## src/rtl/usbf_dma_sched_if.sv

```systemverilog
// usbf_dma_sched_if: request/engine/ack bundle between the register file, the DMA scheduler and the shared DMA engine.
interface usbf_dma_sched_if;
    logic [15:0] dma_req_i;
    logic [15:0] ch_en_i;
    logic [15:0] hi_pri_i;
    logic [15:0] dma_ack_o;
    logic        eng_req_o;
    logic [3:0]  eng_ch_o;
    logic        eng_gnt_i;
    logic        eng_word_i;
    logic        eng_abort_i;
    logic        busy_o;
    modport slave (
        input  dma_req_i, ch_en_i, hi_pri_i, eng_gnt_i, eng_word_i, eng_abort_i,
        output dma_ack_o, eng_req_o, eng_ch_o, busy_o
    );
    modport master (
        output dma_req_i, ch_en_i, hi_pri_i, eng_gnt_i, eng_word_i, eng_abort_i,
        input  dma_ack_o, eng_req_o, eng_ch_o, busy_o
    );
endinterface

```

## src/rtl/usbf_dma_sched.sv

```systemverilog
// usbf_dma_sched: two-class round-robin scheduler granting one DMA channel at a time to the shared engine for a bounded burst.
module usbf_dma_sched #(
    parameter int BURST_MAX = 8
) (
    input  logic clk_i,
    input  logic rst,
    usbf_dma_sched_if.slave bus
);
    typedef enum logic [2:0] {IDLE, ARB, REQ, XFER, DONE} state_t;
    state_t      state_q, state_d;
    logic [3:0]  rr_ptr_q, rr_ptr_d;
    logic [3:0]  cur_ch_q, cur_ch_d;
    logic [8:0]  wcnt_q, wcnt_d;
    logic [15:0] ack_q, ack_d;
    logic        eng_req_q, eng_req_d;
    logic        busy_q, busy_d;
    logic [15:0] elig, hi;
    logic [3:0]  win;
    logic        cur_ok, last_word;
    // first set bit of v at or above p, wrapping 15 -> 0
    function automatic logic [3:0] first_from(input logic [15:0] v, input logic [3:0] p);
        logic [3:0] r;
        r = p;
        for (int i = 15; i >= 0; i--)
            if (v[p + 4'(i)]) r = p + 4'(i);
        return r;
    endfunction
    always_comb begin
        elig      = bus.dma_req_i & bus.ch_en_i;
        hi        = elig & bus.hi_pri_i;
        win       = first_from((hi != '0) ? hi : elig, rr_ptr_q);
        cur_ok    = bus.dma_req_i[cur_ch_q] & bus.ch_en_i[cur_ch_q];
        last_word = bus.eng_word_i && (wcnt_q == 9'(BURST_MAX - 1));
        state_d   = state_q;
        rr_ptr_d  = rr_ptr_q;
        cur_ch_d  = cur_ch_q;
        wcnt_d    = wcnt_q;
        ack_d     = '0;
        case (state_q)
            IDLE: state_d = (elig != '0) ? ARB : IDLE;
            ARB: begin
                cur_ch_d = (elig != '0) ? win : cur_ch_q;
                state_d  = (elig != '0) ? REQ : IDLE;
            end
            REQ: begin
                wcnt_d  = bus.eng_gnt_i ? 9'd0 : wcnt_q;
                state_d = bus.eng_gnt_i ? XFER : (cur_ok ? REQ : IDLE);
            end
            XFER: begin
                ack_d   = bus.eng_word_i ? (16'h1 << cur_ch_q) : '0;
                wcnt_d  = bus.eng_word_i ? wcnt_q + 9'd1 : wcnt_q;
                state_d = (last_word || bus.eng_abort_i || !cur_ok) ? DONE : XFER;
            end
            DONE: begin
                rr_ptr_d = cur_ch_q + 4'd1;
                state_d  = IDLE;
            end
            default: state_d = IDLE;
        endcase
        eng_req_d = (state_d == REQ) || (state_d == XFER);
        busy_d    = state_d != IDLE;
    end
    always_ff @(posedge clk_i or negedge rst) begin
        if (!rst) begin
            state_q   <= IDLE;
            rr_ptr_q  <= '0;
            cur_ch_q  <= '0;
            wcnt_q    <= '0;
            ack_q     <= '0;
            eng_req_q <= 1'b0;
            busy_q    <= 1'b0;
        end else begin
            state_q   <= state_d;
            rr_ptr_q  <= rr_ptr_d;
            cur_ch_q  <= cur_ch_d;
            wcnt_q    <= wcnt_d;
            ack_q     <= ack_d;
            eng_req_q <= eng_req_d;
            busy_q    <= busy_d;
        end
    end
    assign bus.dma_ack_o = ack_q;
    assign bus.eng_req_o = eng_req_q;
    assign bus.eng_ch_o  = cur_ch_q;
    assign bus.busy_o    = busy_q;
endmodule

```

## src/flat_wrapper.sv

```systemverilog
// flat-port wrapper written by rule: the top's interface ports become plain ports
module usbf_dma_sched_flat 
#(
    parameter int BURST_MAX = 8
)
  (clk_i, rst, bus_dma_req_i, bus_ch_en_i, bus_hi_pri_i, bus_eng_gnt_i, bus_eng_word_i, bus_eng_abort_i, bus_dma_ack_o, bus_eng_req_o, bus_eng_ch_o, bus_busy_o);
  usbf_dma_sched_if bus_i ();
  input  logic clk_i;
  input  logic rst;
  input wire logic [$bits(bus_i.dma_req_i)-1:0] bus_dma_req_i;
  input wire logic [$bits(bus_i.ch_en_i)-1:0] bus_ch_en_i;
  input wire logic [$bits(bus_i.hi_pri_i)-1:0] bus_hi_pri_i;
  input wire logic [$bits(bus_i.eng_gnt_i)-1:0] bus_eng_gnt_i;
  input wire logic [$bits(bus_i.eng_word_i)-1:0] bus_eng_word_i;
  input wire logic [$bits(bus_i.eng_abort_i)-1:0] bus_eng_abort_i;
  output wire logic [$bits(bus_i.dma_ack_o)-1:0] bus_dma_ack_o;
  output wire logic [$bits(bus_i.eng_req_o)-1:0] bus_eng_req_o;
  output wire logic [$bits(bus_i.eng_ch_o)-1:0] bus_eng_ch_o;
  output wire logic [$bits(bus_i.busy_o)-1:0] bus_busy_o;
  assign bus_i.dma_req_i = bus_dma_req_i;
  assign bus_i.ch_en_i = bus_ch_en_i;
  assign bus_i.hi_pri_i = bus_hi_pri_i;
  assign bus_i.eng_gnt_i = bus_eng_gnt_i;
  assign bus_i.eng_word_i = bus_eng_word_i;
  assign bus_i.eng_abort_i = bus_eng_abort_i;
  assign bus_dma_ack_o = bus_i.dma_ack_o;
  assign bus_eng_req_o = bus_i.eng_req_o;
  assign bus_eng_ch_o = bus_i.eng_ch_o;
  assign bus_busy_o = bus_i.busy_o;
  usbf_dma_sched #(.BURST_MAX(BURST_MAX)) u_core (.clk_i(clk_i), .rst(rst), .bus(bus_i));
endmodule
```

## config.mk

```make
export PLATFORM = ihp-sg13g2
export DESIGN_NAME = usbf_dma_sched_flat
export DESIGN_NICKNAME = d
export VERILOG_FILES = /design/src/rtl/usbf_dma_sched_if.sv /design/src/rtl/usbf_dma_sched.sv /design/src/flat_wrapper.sv
export SDC_FILE = /design/constraint.sdc
export NUM_CORES = 1
export LEC_CHECK = 0
export ABC_AREA = 0
export BUFFER_PORTS_ARGS = -buffer_cell sg13g2_buf_2
export CAP_MARGIN = 0
export CORE_MARGIN = 22
export CORE_UTILIZATION = 60
export CTS_CLUSTER_SIZE = 7
export DETAILED_ROUTE_END_ITERATION = 8
export HOLD_SLACK_MARGIN = 0.15
export PLACE_DENSITY = 0.84
export SYNTH_ARGS = -nofsm -noshare
export SYNTH_HDL_FRONTEND = slang
export SYNTH_SLANG_ARGS = --single-unit
```

## constraint.sdc

```tcl
create_clock -name clk_i -period 5.4 [get_ports clk_i]
set_input_delay 1.62 -clock clk_i [delete_from_list [all_inputs] [get_ports clk_i]]
set_output_delay 1.62 -clock clk_i [all_outputs]
set_load 0.01 [all_outputs]
```

# [After elaboration in Yosys (flattened, before gate mapping)]
# Index checks and enable logic that the tools add are counted.
[word_totals] out_inout_bits=22 regBits=38 word_cells=130
[op_classes] n_mux=64 n_reduce_logical=12 bitwise=3 eq_ne=9 addsub=17 shift=1 n_lt_le_gt_ge=17
[ops] operator="< comparator 4 x 5 -> 1 bit, second input constant" n=17
[ops] operator="binary-select mux 1 bit (select 4 bit)" n=18
[ops] operator="2-to-1 mux 4 bit" n=16
[ops] operator="2-to-1 mux 16 bit" n=3
[ops] operator="adder 4 bit, second input constant" n=8
[ops] operator="bitwise AND 16 bit" n=2
[ops] operator="nonzero test 16 bit" n=2
[ops] operator="2-to-1 mux 1 bit" n=19
[ops] operator="2-to-1 mux 9 bit" n=2
[ops] operator="one-hot mux 9 bit (2 select lines)" n=1
[ops] operator="adder 4 x 3 -> 4 bit, second input constant" n=4
[ops] operator="<< shifter 1 x 4 -> 16 bit, first input constant" n=1
[ops] operator="equality test 3 x 2 -> 1 bit, second input constant" n=4
[ops] operator="one-hot mux 3 bit (4 select lines)" n=1
[ops] operator="adder 9 x 1 -> 9 bit, second input constant" n=1
[ops] operator="equality test 9 x 3 -> 1 bit, second input constant" n=1
[ops] operator="adder 4 x 1 -> 4 bit, second input constant" n=2
[ops] operator="adder 4 x 2 -> 4 bit, second input constant" n=2
[ops] operator="2-to-1 mux 3 bit" n=2
[ops] operator="2-to-1 mux 2 bit" n=2
[ops] operator="!= test 2 bit, second input constant" n=2
[ops] operator="equality test 3 x 1 -> 1 bit, second input constant" n=1
[ops] operator="equality test 3 bit, second input constant" n=1
[ops] operator="logical NOT 3 bit" n=1
[ops] operator="other kinds (8)" n=10

# [Logic depth before layout (Yosys ltp)]
[logic_depth] depth_word=22 mapped_depth=17

# [Worst setup path after synthesis]
# OpenSTA, ideal clock, no wires.
[synth_path] kind="in2reg" from="in bus_hi_pri_i[1]" to="reg u_core.cur_ch_q[2], in the netlist u_core.bus.eng_ch_o[2]" t_required_ps=5278 path_buffers=3 arrival_ps=3368 setup_time_ps=122 setup_slack_ps=1910 stages=15 cell_sequence="nand3_1 -> nand4_1 -> or4_1 -> buf_8 -> buf_16 -> a21o_1 -> buf_1 -> mux2_1 -> mux4_1 -> a221oi_1 -> or3_1 -> a221oi_1 -> or4_1 -> a21oi_2 -> o21ai_1"
[synth_via] elab_chain_cells=21
[synth_rtl] element="start: declaration" line_no="flat_wrapper.sv:12" source="input wire logic [$bits(bus_i.hi_pri_i)-1:0] bus_hi_pri_i;"
[synth_rtl] element="bitwise AND 16 bit *" line_no="usbf_dma_sched.sv:30" source="hi = elig & bus.hi_pri_i;"
[synth_rtl] element="nonzero test 16 bit" line_no="usbf_dma_sched.sv:31" source="win = first_from((hi != '0) ? hi : elig, rr_ptr_q);"
[synth_rtl] element="2-to-1 mux 16 bit *" line_no="usbf_dma_sched.sv:31"
[synth_rtl] element="binary-select mux 1 bit (select 4 bit)" line_no="usbf_dma_sched.sv:25" source="if (v[p + 4'(i)]) r = p + 4'(i);"
[synth_rtl] element="2-to-1 mux 1 bit (implied by the code)" line_no="usbf_dma_sched.sv:25"
[synth_rtl] element="2-to-1 mux 4 bit (15 in series)" line_no="usbf_dma_sched.sv:25"
[synth_rtl] element="2-to-1 mux 4 bit *" line_no="usbf_dma_sched.sv:25"
[synth_rtl] element="end signal: assignment" line_no="usbf_dma_sched.sv:75" source="cur_ch_q <= cur_ch_d;"
[synth_rtl] element="end: declaration" line_no="usbf_dma_sched.sv:12" source="logic [3:0] cur_ch_q, cur_ch_d;"
# Every way passes the cells marked *; elsewhere a longest branch is shown, timed or not. The select of a mux whose other input is x is not followed.
# A chain may end at the register's enable or synchronous reset.

# [Worst setup path after layout]
[layout_path] from="in bus_hi_pri_i[0]" to="reg u_core.cur_ch_q[1], in the netlist u_core.bus.eng_ch_o[1]"
# Same word-level chain as after synthesis.

==> impl_metrics.tcl <==
set metrics [dict create \
    status "finished clean" \
    avgSynthCellArea_um2 13.63 \
    powerDensity_nw_per_um2 226.3 \
    synth_common_cells "71 x nand2_1, 69 x nor2_1, 60 x o21ai_1" \
    grt_overflow 0 \
    crit_type "in2reg" \
    placedCellCount 718 \
    cts_setup_buffers 0 \
    drt-vias-per-instance 7.637 \
    layout-drive-gt1-share_pct 13.56 \
    finalCritPeriodShare_pct 74.80 \
    area_growth_pct 7.740 \
    die_h_um 164.9 \
    max_cap_viol_count 0 \
    yosysTopAreaCellShare_pct 20.68 \
    slew_headroom_pct 77.76 \
    diodes 0 \
    dieArea_um2 27190 \
    worstPathRequired_ns 5.50 \
    coreArea_um2 14120 \
    drc 0 \
    finalHoldViolCount 0 \
    clock-sinks 37 \
    yosysMostFrequentCell "nand2_1" \
    synth_flop_cell "dfrbpq_1" \
    setup_violations 0 \
    grt_pass1_vias 5275 \
    synth_area_um2 8767 \
    cts_made_buffers 9 \
    p_leak_nw 337.4 \
    die_w_um 164.9 \
    cts-root-buf "buf_4" \
    path_clk_slew_ns 0.04 \
    tightest_slew_ns 0.5576 \
    multiInputGateArea_um2 6261 \
    synth_seq_cells 37 \
    drv_slew 0 \
    routabilityCongestion 0.5917 \
    vias 5575 \
    cts_max_level 3 \
    num_tap_cells 0 \
    cts_tree "built" \
    synth_cell_types 36 \
    synth_fp_nets 696 \
    rsz0062_at_grt "no" \
    max_freq_ghz 0.2476 \
    pin_count 75 \
    cts_resized 0 \
    drv_fanout 0 \
    holdBufCountCts 0 \
    vdd_ir_drop_max_mv 3.881 \
    nNetsFinal 782 \
    start_util_pct 62.10 \
    cp.arrival_ns 4.14 \
    portBuffers 74 \
    end_kind "flop" \
    dr.pass1.iters 4 \
    drt_iter0_markers 417 \
    fill_cells 739 \
    grt_max_degree 9 \
    hp-class "reg2reg" \
    routedWlPerCell_um 31.06 \
    min_period_ns 4.039 \
    syn_inst 643 \
    crit_path_max_fanout 6 \
    dp_hpwl_um 18760 \
    yosysTopAreaCell "dfrbpq_1" \
    cts_max_path_buffers 2 \
    ant_nets 0 \
    clock_latency_ns 0.22 \
    grt_pass1_wl_um 35060 \
    antenna_found_initial 0 \
    instances_no_fill 730 \
    crit_path_start_kind "primary input" \
    routed_wl_um 22670 \
    ys_seq_area_share_pct 20.68 \
    grt_usage_pct 11.29 \
    synth_warnings 1 \
    num_rows 31 \
    register_area_um2 1813 \
    clock_skew_ns 0.004502 \
    fin_setup_tns_ns 0 \
    synth_area_leaders "dfrbpq_1 21%, mux4_1 13%, mux2_1 8.5%, o21ai_1 6.2%, nand2_1 5.9%" \
]
[sequential cells by signal (all words and copies together) (netlist names)]
| name | cells |
|---|---|
| u_core.bus.busy_o | 1 |
| u_core.bus.eng_ch_o | 4 |
| u_core.bus.dma_ack_o | 16 |
| u_core.state_q | 3 |
| u_core.wcnt_q | 9 |
| u_core.rr_ptr_q | 4 |
[power breakdown]
part	switching [W]	internal, W
sequential	0.0000484	0.000447
combinational	0.000814	0.000706
clock	0.0000597	0.0000626
[logic make-up after synthesis]
family                    Yosys count  synth area share, %
xor gates and xnor gates           15                2.484
AOI/OAI and AO/OA                 164                19.88
and+or+nand+nor                   269                26.41
DFF                                37                20.68
muxes                              75                22.64
buffers and inverters              83                7.906
[area by class of cell]
type / count / area share [%]
clock buffer: 9 / 1.383
clock inverter: 3 / 0.1729
inverter: 32 / 1.863
multi-input combinational: 523 / 66.29
sequential: 37 / 19.19
timing repair buffer: 126 / 11.10
[path summary, 6_finish.rpt]
check,start,end,slack [ns],depth (start not counted)
worst max-delay path,bus_hi_pri_i[0],u_core.bus.eng_ch_o[1],1.36,13
worst min-delay path,u_core.wcnt_q[2],u_core.wcnt_q[2],0.30,1
worst max register to register,u_core.rr_ptr_q[1],u_core.bus.eng_ch_o[1],2.59,13
worst min register to register,u_core.wcnt_q[2],u_core.wcnt_q[2],0.30,1
max in group asynchronous,rst,u_core.bus.dma_ack_o[5],3.29,3
min in group asynchronous,rst,u_core.wcnt_q[8],1.59,1
[layout by cell type (no fill, tap or decap), types with 2 or more instances in the layout]
master and count:
nand2b_1 9, nand2_1 71, mux4_1 31, a22oi_1 14
nor2_1 69, inv_1 34, or4_1 2, mux2_1 41
a221oi_1 20, or3_1 6, and2_1 15, and3_1 2
nand3b_1 7, nand3_1 37, a21oi_1 41, nor2b_1 7
buf_1 52, dfrbpq_1 37, xnor2_1 15, buf_2 74
nor4_1 9, a21o_1 20, nor3_1 9, a21oi_2 9
nand4_1 14, o21ai_1 60, mux2_2 3, or2_1 8
buf_4 9
[critical path: stages]
cell and delay, ns:
buf_2 0.08, nand3_1 0.07, nand4_1 0.17, nor4_1 0.50, o21ai_1 0.36, mux4_1 0.30
a221oi_1 0.25, mux2_2 0.23, nor2_2 0.05, and3_1 0.08, a221oi_1 0.19, mux2_1 0.21
nand2_2 0.03
[through the flow]
stage | utilization, % | hold slack (ns) | setup WS (ns) | total power (W) | area, um2
floorplan | - | 0.2673 | 1.910 | 0.001679 | 8767
global placement | 65.87 | 0.2790 | 1.259 | 0.001941 | 9299
detailed placement | 65.87 | 0.2980 | 1.218 | 0.001980 | 9299
CTS | 66.91 | 0.3097 | 1.449 | 0.002104 | 9446
global route | 66.91 | 0.3187 | 1.278 | 0.002261 | 9446
finish | 66.91 | 0.3047 | 1.361 | 0.002138 | 9446
[metal layers]
| layer | GRT usage (%) | vias to the layer above | routed length [um] |
|---|---|---|---|
| Metal1 | - | 2574 | - |
| Metal2 | 27.54 | 2610 | 9933 |
| Metal3 | 17.43 | 384 | 10250 |
| Metal4 | 1.571 | 7 | 2455 |
| Metal5 | 0 | - | 39 |
No activity file was read; power rests on OpenSTA's default activity.
